[src/rtl/mips_pkg.sv]
// Shared MIPS definitions: opcodes, IF/ID pipeline state and the entry format
// carried from fetch to decode.
package mips_pkg;

  localparam int IFID_ADDR_W  = 32;
  localparam int IFID_INSTR_W = 32;

  localparam logic [5:0] OP_RTYPE = 6'h00;
  localparam logic [5:0] OP_J     = 6'h02;
  localparam logic [5:0] OP_JAL   = 6'h03;
  localparam logic [5:0] OP_BEQ   = 6'h04;
  localparam logic [5:0] OP_BNE   = 6'h05;
  localparam logic [5:0] OP_ADDI  = 6'h08;
  localparam logic [5:0] OP_ADDIU = 6'h09;
  localparam logic [5:0] OP_SLTI  = 6'h0A;
  localparam logic [5:0] OP_SLTIU = 6'h0B;
  localparam logic [5:0] OP_ANDI  = 6'h0C;
  localparam logic [5:0] OP_ORI   = 6'h0D;
  localparam logic [5:0] OP_XORI  = 6'h0E;
  localparam logic [5:0] OP_LUI   = 6'h0F;
  localparam logic [5:0] OP_LW    = 6'h23;
  localparam logic [5:0] OP_SW    = 6'h2B;

  typedef enum logic [1:0] {
    EMPTY = 2'd0,
    ONE   = 2'd1,
    TWO   = 2'd2
  } ifid_state_t;

  typedef struct packed {
    logic [IFID_ADDR_W-1:0]  pc;
    logic [IFID_ADDR_W-1:0]  pc4;
    logic [IFID_INSTR_W-1:0] instr;
    logic                    imm_sign;
  } ifid_entry_t;

  function automatic logic [5:0] opcode_of(input logic [IFID_INSTR_W-1:0] instr);
    return instr[IFID_INSTR_W-1 -: 6];
  endfunction

endpackage

[src/rtl/ifid_stage_reg_imm_sign_decode.sv]
// Opcode -> immediate extension mode. Logical immediates and LUI zero-extend;
// everything else sign-extends (R-type value is don't-care downstream).
module imm_sign_decode
  import mips_pkg::*;
(
  input  logic [5:0] opcode,
  output logic       imm_sign
);

  always_comb begin
    imm_sign = 1'b1;
    case (opcode)
      OP_ANDI, OP_ORI, OP_XORI, OP_LUI: imm_sign = 1'b0;
      default:                          imm_sign = 1'b1;
    endcase
  end

endmodule

[src/rtl/ifid_stage_reg.sv]
// IF/ID stage register: two-entry skid buffer (main + skid) with flush and a
// decode-stall cycle counter. All outputs come straight from registers.
module ifid_stage_reg
  import mips_pkg::*;
#(
  parameter int ADDR_W  = IFID_ADDR_W,
  parameter int INSTR_W = IFID_INSTR_W,
  parameter int CNT_W   = 32
) (
  input  logic               clk,
  input  logic               rst_n,
  input  logic               f_valid,
  output logic               f_ready,
  input  logic [ADDR_W-1:0]  f_pc,
  input  logic [INSTR_W-1:0] f_instr,
  input  logic               flush,
  output logic               d_valid,
  input  logic               d_ready,
  output logic [ADDR_W-1:0]  d_pc,
  output logic [ADDR_W-1:0]  d_pc4,
  output logic [INSTR_W-1:0] d_instr,
  output logic [15:0]        d_imm16,
  output logic               d_imm_sign,
  output logic [CNT_W-1:0]   stall_cnt
);

  ifid_state_t state, state_nxt;
  ifid_entry_t main_q, main_nxt;
  ifid_entry_t skid_q, skid_nxt;
  ifid_entry_t load_entry;
  logic        load_imm_sign;
  logic        push, pop;
  logic [CNT_W-1:0] stall_cnt_q;

  imm_sign_decode u_imm_sign_decode (
    .opcode   (opcode_of(f_instr)),
    .imm_sign (load_imm_sign)
  );

  // PC+4 and extension mode are resolved at load time so decode sees registers only.
  always_comb begin
    load_entry          = '0;
    load_entry.pc       = f_pc;
    load_entry.pc4      = f_pc + ADDR_W'(4);
    load_entry.instr    = f_instr;
    load_entry.imm_sign = load_imm_sign;
  end

  assign f_ready = (state != TWO);
  assign d_valid = (state != EMPTY);
  assign push    = f_valid & f_ready;
  assign pop     = d_valid & d_ready;

  always_comb begin
    state_nxt = state;
    main_nxt  = main_q;
    skid_nxt  = skid_q;
    if (flush) begin
      state_nxt = EMPTY;
    end else begin
      case (state)
        EMPTY: begin
          if (push) begin
            state_nxt = ONE;
            main_nxt  = load_entry;
          end
        end
        ONE: begin
          if (push && pop) begin
            main_nxt = load_entry;
          end else if (push) begin
            state_nxt = TWO;
            skid_nxt  = load_entry;
          end else if (pop) begin
            state_nxt = EMPTY;
          end
        end
        TWO: begin
          if (pop) begin
            state_nxt = ONE;
            main_nxt  = skid_q;
          end
        end
        default: state_nxt = EMPTY;
      endcase
    end
  end

  // Stage boundary: fetch side -> decode side registers.
  always_ff @(posedge clk) begin
    if (!rst_n) begin
      state       <= EMPTY;
      main_q      <= '0;
      skid_q      <= '0;
      stall_cnt_q <= '0;
    end else begin
      state  <= state_nxt;
      main_q <= main_nxt;
      skid_q <= skid_nxt;
      if (d_valid && !d_ready && !flush)
        stall_cnt_q <= stall_cnt_q + CNT_W'(1);
    end
  end

  assign d_pc       = main_q.pc;
  assign d_pc4      = main_q.pc4;
  assign d_instr    = main_q.instr;
  assign d_imm16    = main_q.instr[15:0];
  assign d_imm_sign = main_q.imm_sign;
  assign stall_cnt  = stall_cnt_q;

endmodule

[config.mk]
export PLATFORM = ihp-sg13g2
export DESIGN_NAME = ifid_stage_reg
export DESIGN_NICKNAME = d
export VERILOG_FILES = /design/src/rtl/mips_pkg.sv /design/src/rtl/ifid_stage_reg_imm_sign_decode.sv /design/src/rtl/ifid_stage_reg.sv
export SDC_FILE = /design/constraint.sdc
export NUM_CORES = 1
export LEC_CHECK = 0
export ABC_AREA = 1
export BUFFER_PORTS_ARGS = -buffer_cell sg13g2_buf_4
export CAP_MARGIN = 30
export CELL_PAD_IN_SITES_DETAIL_PLACEMENT = 1
export CELL_PAD_IN_SITES_GLOBAL_PLACEMENT = 1
export CORE_AREA = 24 24 246 249
export DETAILED_ROUTE_END_ITERATION = 12
export DIE_AREA = 0 0 270 273
export GPL_TIMING_DRIVEN = 0
export PLACE_DENSITY = 0.82
export SKIP_LAST_GASP = 1
export SYNTH_ARGS = -nofsm -noshare
export SYNTH_HDL_FRONTEND = slang
export SYNTH_SLANG_ARGS = --single-unit
[constraint.sdc]
create_clock -name clk -period 2.1 [get_ports clk]
set_input_delay 0.105 -clock clk [delete_from_list [all_inputs] [get_ports clk]]
set_output_delay 0.105 -clock clk [all_outputs]
set_load 0.03 [all_outputs]
==> impl_metrics.env, run 1 <==
export IMPL_crit_buf_inv=2
export IMPL_start_kind="flip-flop"
export IMPL_p_int_mw=8.40
export IMPL_arrival_ps=2360
export IMPL_skew_ps=7.22
export IMPL_final_nets=1961
export IMPL_n_fill_cell=3291
export IMPL_vias=10600
export IMPL_die_h_um=273
export IMPL_grt_overflow_total=0
export IMPL_tns_ps=-114
export IMPL_synth_cell_type_count=26
export IMPL_tightest_slew_ps=306
export IMPL_placed_area_sq_um=24800
export IMPL_syn_area_sq_um=19400
export IMPL_fmax_mhz=460
export IMPL_final_cell_area_sq_um=27400
export IMPL_drt_initial_drc_count=470
export IMPL_track_usage=0.102
export IMPL_combPwrFrac=0.086
export IMPL_core_sq_um=48600
export IMPL_dr_pass1_iters=5
export IMPL_min_to="skid_q[87]"
export IMPL_htreeDepth=2
export IMPL_routed_top_layer="Metal4"
export IMPL_crit_family="simple AND/OR/NAND/NOR gates"
export IMPL_violations="setup timing"
export IMPL_multi_input_area_sq_um=7100
export IMPL_min_period_ps=2180
export IMPL_grt_pass1_wl_um=85500
export IMPL_seq_area_sq_um=11000
export IMPL_crit_chain="nand2b_2 -> nand2_2 -> nor2_2 -> nand2_2 -> nor2b_2 -> nand2_2 -> nor2b_2 -> nand4_1 -> nor2_2 -> buf_2 -> nand2_2 -> nor2_2 -> nand3_1 -> nor2_2 -> nand2_2 -> nor2_2 -> nand3_1 -> nor3_2 -> nand3_1 -> buf_1 -> a21oi_1"
export IMPL_cts_tree="built"
export IMPL_power_switching_mw=1.83
export IMPL_reg2reg_from="state[0]"
export IMPL_final_cells=1890
export IMPL_hold_ws_ps=13.2
export IMPL_grt_pass1_vias=11200
export IMPL_power_leakage_nw=1310
export IMPL_place_inst=1755
export IMPL_hold_path_depth=3
export IMPL_drive_gt1_frac=0.165
export IMPL_n_antenna_cell=0
export IMPL_seqPwrFrac=0.587
export IMPL_p_clk_frac=0.327
export IMPL_clock_latency_ps=310
export IMPL_clock_sinks=224
export IMPL_setup_viol=2
export IMPL_post_route_period_util=1.04
export IMPL_p_sw_frac=0.179
export IMPL_drv_fanout=0
export IMPL_cp_num_cells=21
export IMPL_ir_drop_mv=5.76
export IMPL_io_buffers=214
export IMPL_cp_required_ps=2280
export IMPL_hp_class="in -> reg"
export IMPL_rsz0062_at_grt="yes"
export IMPL_start_util=0.400
export IMPL_maxCapViolations=0
export IMPL_seq_area_frac_synth=0.564
export IMPL_powerDensity_nw_per_um2=373
export IMPL_drt_total_wl_um=58200
export IMPL_rr_worst_depth=21
export IMPL_dp_slack_ps=-840
export IMPL_critical_path_class="reg -> reg"
export IMPL_timing_rr_end="stall_cnt[30]"
export IMPL_ys_ff_latch=224
export IMPL_drc_errors=0
export IMPL_hp_start="f_pc[22]"
export IMPL_clock_path_buffers=3
export IMPL_wl_metal4_um=1480
export IMPL_worst_path_largest_cell_delay_ps=190
export IMPL_numCtsBuffers=33
export IMPL_syn_inst=1233
export IMPL_ios=216
export IMPL_antenna_found_initial=0
export IMPL_slowest_stage="dfrbpq_2"
export IMPL_outcome="complete, but fails checks"
export IMPL_routedWlPerCell_um=30.8
export IMPL_wl_metal2_um=31600
export IMPL_place_congestion=0.573
export IMPL_syn_area_per_cell_sq_um=15.8
export IMPL_route_metal3_wl_um=25100
export IMPL_root_buffer="buf_8"
export IMPL_clkTransAtPathRegs_ps=30
export IMPL_tap_cells=0
export IMPL_crit_path_end_kind="flip-flop"
export IMPL_ant_nets=0
export IMPL_dieArea_sq_um=73700
export IMPL_die_w_um=270
export IMPL_hold_viol=0
export IMPL_grt_start_max_net_pins=9
export IMPL_maxSlewViolCount=0
export IMPL_area_growth_pct=41.1
export IMPL_rows=58
export IMPL_yosysWarnings=1
export IMPL_fin_ws_ps=-76.1
export IMPL_relSlewSlack=0.878
export IMPL_critPathMaxFanout=3
export IMPL_drt_vias_per_instance=5.62
export IMPL_dp_hpwl_um=45700
export IMPL_r2r_setup_slack_ps=-80
## layer usage
metal   vias up  GRT usage
Metal1     5411          -
Metal2     5004      0.260
Metal3      203      0.157
Metal4        0    0.00112
Metal5        -          0
## placed cells by master, fill, tap and decap left out, types with 22 or more instances in the layout
master	n
buf_16	30
inv_1	124
tiehi	224
buf_1	247
nor3_1	22
o21ai_1	196
buf_4	213
nor2_1	102
nand2_1	44
dlygate4sd3_1	31
a21oi_1	282
dfrbpq_1	222
## registers in the layout, indices dropped and copies added (netlist names)
register	cells
d_pc	32
d_instr	32
stall_cnt	32
d_pc4	30
skid_q	95
state	2
d_imm_sign	1
## layout make-up
type / count / area share
buffer: 106 / 0.0286
clock buffer: 33 / 0.0506
inverter: 127 / 0.0257
multi-input combinational: 775 / 0.259
sequential: 224 / 0.400
tie: 224 / 0.0593
timing repair buffer: 401 / 0.177
## power groups by stage
stage / Sequential, mW / Clock (mW) / Combinational, mW
after floorplan: 6.14 / 0 / 0.304
after global placement: 6.05 / 0 / 0.776
after detailed placement: 6.06 / 0 / 0.821
after CTS: 6.01 / 3.38 / 0.864
after global routing: 6.02 / 3.53 / 0.958
final: 6.01 / 3.35 / 0.878
## cell usage after synthesis
cell type / number / area share
a21o_1: 17 / 0.011
a21oi_1: 282 / 0.13
a21oi_2: 4 / 0.0030
and2_1: 11 / 0.0051
and3_1: 1 / 0.00065
buf_1: 103 / 0.038
buf_2: 1 / 0.00047
buf_4: 2 / 0.0015
dfrbpq_1: 224 / 0.56
inv_1: 126 / 0.035
inv_2: 1 / 0.00037
nand2_1: 59 / 0.022
nand2_2: 3 / 0.0017
nand2b_1: 1 / 0.00047
nand2b_2: 1 / 0.00075
nand3_1: 18 / 0.0084
nand4_1: 10 / 0.0056
nor2_1: 111 / 0.041
nor2b_1: 12 / 0.0056
nor2b_2: 1 / 0.00065
nor3_1: 24 / 0.011
nor3_2: 6 / 0.0050
o21ai_1: 196 / 0.091
or4_1: 1 / 0.00075
tiehi: 1 / 0.00037
xnor2_1: 17 / 0.013
## tightest hold or removal path: stages
cell and delay (ps):
buf_4 70, inv_1 50, a21oi_1 60
## logic make-up after synthesis
group                  Yosys count  share of synthesized area
AND/OR/NAND/NOR                259                      0.109
AO/OA/AOI/OAI                  499                      0.237
buffers and inverters          233                     0.0761
flip-flops                     224                      0.564
other                            1                   0.000373
XOR/XNOR                        17                     0.0127
## worst max-delay path by stage
stage | start | endpoint | slack [ps]
final | state[0] | stall_cnt[30] | -80
after global routing | state[0] | stall_cnt[30] | -240
after CTS | state[0] | stall_cnt[11] | -50
after detailed placement | f_pc[3] | d_pc4[30] | -840
after global placement | f_pc[3] | d_pc4[31] | -760
after floorplan | state[0] | stall_cnt[30] | -80
## through the flow
| step | power (mW) | utilization |
|---|---|---|
| 3_5_place_dp | 6.88 | 0.510 |
| 6_report | 10.2 | 0.564 |
| 3_3_place_gp | 6.83 | 0.498 |
| 2_1_floorplan | 6.45 | - |
| 4_1_cts | 10.3 | 0.560 |
| 5_1_grt | 10.5 | 0.564 |
## repair_timing
action / 4_1_cts / 5_1_grt
setup buffers: 61 / 20
hold buffers: 31 / 0
pin swaps: 14 / 26
hold endpoints to repair: 39 / 0
setup endpoints to repair: 62 / 74
gates resized for setup: 15 / 29
Note: power is estimated with default switching activity, not from simulation.
==> inputs of run 2 (changes only) <==
--- a/config.mk
+++ b/config.mk
@@ -10,11 +10,11 @@
 export CAP_MARGIN = 30
 export CELL_PAD_IN_SITES_DETAIL_PLACEMENT = 1
 export CELL_PAD_IN_SITES_GLOBAL_PLACEMENT = 1
-export CORE_AREA = 24 24 246 249
+export CORE_AREA = 24 24 229 232
 export DETAILED_ROUTE_END_ITERATION = 12
-export DIE_AREA = 0 0 270 273
+export DIE_AREA = 0 0 253 256
 export GPL_TIMING_DRIVEN = 0
-export PLACE_DENSITY = 0.82
+export PLACE_DENSITY = 0.9
 export SKIP_LAST_GASP = 1
 export SYNTH_ARGS = -nofsm -noshare
 export SYNTH_HDL_FRONTEND = slang
==> constraint.sdc (replaced) <==
create_clock -name clk -period 2.7 [get_ports clk]
set_input_delay 0.135 -clock clk [delete_from_list [all_inputs] [get_ports clk]]
set_output_delay 0.135 -clock clk [all_outputs]
set_load 0.03 [all_outputs]
==> impl_metrics.env, run 2 (synthesis gave the netlist of run 1 again) <==
export IMPL_antenna_found_initial=0
export IMPL_startpoint="state[0]"
export IMPL_wl_metal2_um=31400
export IMPL_setup_viol=0
export IMPL_final_nets=1870
export IMPL_tns_ps=0
export IMPL_drt_vias_per_instance=5.72
export IMPL_rr_worst_depth=20
export IMPL_min_period_ps=2490
export IMPL_start_kind="flip-flop"
export IMPL_maxCapViolations=0
export IMPL_largest_reg_flops=95
export IMPL_grt_pass1_vias=11000
export IMPL_htreeDepth=2
export IMPL_outcome="complete, no violations"
export IMPL_power_leakage_nw=944
export IMPL_dp_hpwl_um=46600
export IMPL_ir_drop_mv=4.87
export IMPL_final_util=0.628
export IMPL_hp_start="f_pc[7]"
export IMPL_grt_pass1_wl_um=84600
export IMPL_n_fill_cell=2818
export IMPL_post_route_period_util=0.921
export IMPL_cp_required_ps=2880
export IMPL_place_inst=1755
export IMPL_wl_metal4_um=1740
export IMPL_fmax_mhz=402
export IMPL_reg2reg_from="state[0]"
export IMPL_area_growth_pct=35.2
export IMPL_grt_start_max_net_pins=9
export IMPL_critPathMaxFanout=4
export IMPL_n_antenna_cell=0
export IMPL_clock_sinks=224
export IMPL_layout_common_cells="a21oi_1 (282), dfrbpq_1 (224), tiehi (224), buf_4 (216), buf_1 (197)"
export IMPL_drive_gt1_frac=0.154
export IMPL_clkTransAtPathRegs_ps=30
export IMPL_io_buffers=214
export IMPL_powerDensity_nw_per_um2=301
export IMPL_rows=54
export IMPL_tightest_slew_ps=310
export IMPL_multi_input_area_sq_um=7020
export IMPL_placed_area_sq_um=24800
export IMPL_place_congestion=0.573
export IMPL_clock_latency_ps=310
export IMPL_tap_cells=0
export IMPL_seq_area_sq_um=11000
export IMPL_skew_ps=6.09
export IMPL_track_usage=0.114
export IMPL_hold_ws_ps=27.2
export IMPL_hold_viol=0
export IMPL_drt_total_wl_um=57000
export IMPL_dieArea_sq_um=64800
export IMPL_start_util=0.465
export IMPL_p_total_mw=7.92
export IMPL_clock_path_buffers=3
export IMPL_root_buffer="buf_8"
export IMPL_arrival_ps=2660
export IMPL_r2r_setup_slack_ps=210
export IMPL_grt_overflow_total=0
export IMPL_vias=10300
export IMPL_drv_fanout=0
export IMPL_ios=216
export IMPL_drc_errors=0
export IMPL_hold_buffers=0
export IMPL_cts_tree="built"
export IMPL_final_cells=1799
export IMPL_route_metal3_wl_um=23900
export IMPL_critical_path_class="reg -> reg"
export IMPL_routedWlPerCell_um=31.7
export IMPL_relSlewSlack=0.877
export IMPL_final_cell_area_sq_um=26300
export IMPL_ant_nets=0
export IMPL_die_w_um=253
export IMPL_fin_ws_ps=214
export IMPL_regMostFlops="skid_q"
export IMPL_maxSlewViolCount=0
export IMPL_dr_pass1_iters=4
export IMPL_rsz0062_at_grt="yes"
export IMPL_layout_commonest_cell="a21oi_1"
export IMPL_hp_class="in -> reg"
export IMPL_crit_path_end_kind="flip-flop"
export IMPL_core_sq_um=41800
export IMPL_die_h_um=256
export IMPL_drt_initial_drc_count=607
export IMPL_dp_slack_ps=-234
export IMPL_hold_path_depth=3
export IMPL_numCtsBuffers=33
-- run 2: changes by cell type in the layout (fill, tap and decap cells not counted), moves of 3 or more --
cell           previous run  this run
buf_1                   247       197
nor2_1                  102       106
buf_4                   213       216
nand2_1                  44        58
nand2_2                  18         4
nor2_2                    9         5
buf_2                    12         3
dlygate4sd3_1            31         0
-- run 2: path summary, 6_finish.rpt --
check	endpoint
max reg2reg	stall_cnt[30]
min reg2reg	skid_q[29]
max	stall_cnt[30]
min	skid_q[72]
-- run 2: area by class of cell --
type,count,area share
Buffer,106,0.0299
Clock buffer,33,0.0528
Inverter,127,0.0264
Multi-Input combinational cell,775,0.267
Sequential cell,224,0.417
Tie cell,224,0.0618
Timing Repair Buffer,310,0.145
-- run 2: per-layer routing --
metal,share of wire,up-vias,global-route usage
Metal2,0.55,4844,0.296
Metal1,-,5221,-
Metal4,0.031,3,0.00424
Metal5,0.00042,-,0
Metal3,0.42,225,0.170
-- run 2: power breakdown --
part / total [mW] / switching (mW) / internal, mW
clock: 2.59 / 0.957 / 1.63
sequential: 4.67 / 0.0458 / 4.63
combinational: 0.649 / 0.408 / 0.240
total: 7.92 / 1.41 / 6.50
-- run 2: timing repair --
| item | in CTS | in global routing |
|---|---|---|
| setup buffers | 0 | 11 |
| resized for setup | 2 | 7 |
| endpoints found under the setup margin | 3 | 15 |
| pin swaps | 0 | 6 |
| gates cloned | 0 | 0 |
-- run 2: critical path, stage by stage, from the launching register on --
cell and delay [ps]:
dfrbpq_1 200, nand2b_2 120, nand2_1 100, nor2_2 120, nand2_1 110, nor2b_2 80, nand2_1 90, nor2b_2 100
nand4_1 150, nor2_2 120, nand2_1 110, nor2_2 90, nand3_1 120, nor2_2 80, nand2_1 90, nor2_2 80
nand3_1 150, nor3_2 140, nand3_1 150, o21ai_1 110, a21oi_1 50
==> inputs of run 3 (changes only) <==
--- a/config.mk
+++ b/config.mk
@@ -14,7 +14,7 @@
 export DETAILED_ROUTE_END_ITERATION = 12
 export DIE_AREA = 0 0 253 256
 export GPL_TIMING_DRIVEN = 0
-export PLACE_DENSITY = 0.9
+export PLACE_DENSITY = 0.93
 export SKIP_LAST_GASP = 1
 export SYNTH_ARGS = -nofsm -noshare
 export SYNTH_HDL_FRONTEND = slang
==> impl_metrics.env, run 3 (synthesis gave the netlist of run 1 again) <==
export IMPL_outcome="complete, no violations"
export IMPL_startpoint="state[0]"
export IMPL_routedWlPerCell_um=32.8
export IMPL_clock_latency_ps=310
export IMPL_die_h_um=256
export IMPL_n_antenna_cell=0
export IMPL_place_congestion=0.581
export IMPL_setup_viol=0
export IMPL_crit_top_cell="nand2_1"
export IMPL_core_sq_um=41800
export IMPL_skew_ps=4.03
export IMPL_fmax_mhz=409
export IMPL_cp_required_ps=2880
export IMPL_dr_pass1_iters=5
export IMPL_maxSlewViolCount=0
export IMPL_use_metal3=0.172
export IMPL_grt_start_max_net_pins=9
export IMPL_drc_errors=0
export IMPL_drive_gt1_frac=0.154
export IMPL_ios=216
export IMPL_hp_start="f_pc[22]"
export IMPL_power_leakage_nw=929
export IMPL_clkTransAtPathRegs_ps=30
export IMPL_grtUsagemetal2=0.305
export IMPL_dp_hpwl_um=45700
export IMPL_relSlewSlack=0.873
export IMPL_final_nets=1872
export IMPL_largest_reg_flops=95
export IMPL_min_period_ps=2440
export IMPL_numCtsBuffers=33
export IMPL_grt_util_metal4=0.00882
export IMPL_area_growth_pct=35.3
export IMPL_layout_common_cells="a21oi_1 (282), dfrbpq_1 (224), tiehi (224), buf_4 (217), buf_1 (199)"
export IMPL_drt_initial_drc_count=737
export IMPL_die_w_um=253
export IMPL_drt_vias_per_instance=5.95
export IMPL_reg2reg_from="state[0]"
export IMPL_start_kind="flip-flop"
export IMPL_worst_path_largest_cell_delay_ps=200
export IMPL_hold_viol=0
export IMPL_tightest_slew_ps=319
export IMPL_place_inst=1755
export IMPL_clock_path_buffers=3
export IMPL_grt_overflow_total=0
export IMPL_ant_nets=0
export IMPL_grt_pass1_vias=11000
export IMPL_cts_tree="built"
export IMPL_p_total_mw=7.95
export IMPL_ir_drop_mv=4.63
export IMPL_grt_busiest_layer="Metal2"
export IMPL_final_util=0.629
export IMPL_hold_ws_ps=25.8
export IMPL_dieArea_sq_um=64800
export IMPL_powerDensity_nw_per_um2=302
export IMPL_crit_buf_inv=0
export IMPL_rows=54
export IMPL_crit_chain="nand2b_2 -> nand2_1 -> nor2_2 -> nand2_1 -> nor2b_2 -> nand2_1 -> nor2b_2 -> nand2_1 -> nor2b_2 -> nand2_1 -> nor2_1 -> nand2_1 -> nor2_1 -> nand2_2 -> nor3_2 -> nand3_1 -> nor2b_1 -> nand2_1 -> nor2_2 -> nand2_1 -> o21ai_1 -> a21oi_1"
export IMPL_htreeDepth=2
export IMPL_post_route_period_util=0.905
export IMPL_final_cells=1801
export IMPL_multi_input_area_sq_um=7020
export IMPL_arrival_ps=2630
export IMPL_drt_total_wl_um=59000
export IMPL_regMostFlops="skid_q"
export IMPL_root_buffer="buf_8"
export IMPL_vias=10700
export IMPL_critPathMaxFanout=4
export IMPL_critical_path_class="reg -> reg"
export IMPL_hp_class="in -> reg"
export IMPL_maxCapViolations=0
export IMPL_antenna_found_initial=0
export IMPL_slowest_stage="dfrbpq_1"
export IMPL_start_util=0.465
export IMPL_n_fill_cell=2834
export IMPL_crit_family="simple AND/OR/NAND/NOR gates"
export IMPL_seq_area_sq_um=11000
export IMPL_grt_pass1_wl_um=86900
export IMPL_crit_path_end_kind="flip-flop"
export IMPL_tap_cells=0
export IMPL_io_buffers=214
export IMPL_layout_commonest_cell="a21oi_1"
export IMPL_track_usage=0.117
export IMPL_clock_sinks=224
export IMPL_drv_fanout=0
## run 3: cell types whose count changed in the layout (fill, tap and decap cells not counted)
cell and change:
buf_1 +2, buf_2 -1, buf_4 +1, nand2_1 -1, nand2_2 +1
## run 3: final timing paths
kind                                       to  slack (ps)  depth (start not counted)
worst max-delay path            stall_cnt[25]         260                         22
worst min-delay path               skid_q[87]          30                          3
worst max register to register  stall_cnt[25]         260                         22
worst min register to register     skid_q[27]         290                          2
## run 3: what timing repair did
item,in CTS,in global routing
setup endpoints to repair,4,15
hold buffers,0,0
resized for setup,2,8
hold endpoints to repair,0,0
pin swaps,1,6
setup buffers,1,12
## run 3: final cells by class
cell class	instances	share of cell area
inverters	127	0.0263
plain buffers	106	0.0299
repair buffers	312	0.145
multi-input cells	775	0.267
tie cells	224	0.0618
clock buffers	33	0.0527
flip-flops and latches	224	0.417
## run 3: worst register-to-register path, stage delays in order (launching register included)
cell and delay, ps:
dfrbpq_1 200, nand2b_2 130, nand2_1 90, nor2_2 110, nand2_1 100, nor2b_2 90
nand2_1 100, nor2b_2 110, nand2_1 110, nor2b_2 90, nand2_1 100, nor2_1 90
nand2_1 80, nor2_1 90, nand2_2 80, nor3_2 100, nand3_1 130, nor2b_1 90
nand2_1 120, nor2_2 80, nand2_1 80, o21ai_1 110, a21oi_1 50
## run 3: metal layers
layer,part of all wire,wire length (um)
Metal3,0.42,24600
Metal2,0.53,31100
Metal5,0,0
Metal4,0.055,3250
## run 3: metrics by stage
step,setup slack (ps),area (sq um),TNS [ps]
2_1_floorplan,470,21100,0
3_3_place_gp,-157,24200,-960
3_5_place_dp,-280,24800,-1940
4_1_cts,34.7,26200,0
5_1_grt,-49.7,26300,-59.7
6_report,258,26300,0
## run 3: where the power goes
| part | internal (mW) | switching (mW) |
|---|---|---|
| combinational | 0.240 | 0.414 |
| sequential | 4.63 | 0.0479 |
| clock | 1.63 | 0.984 |
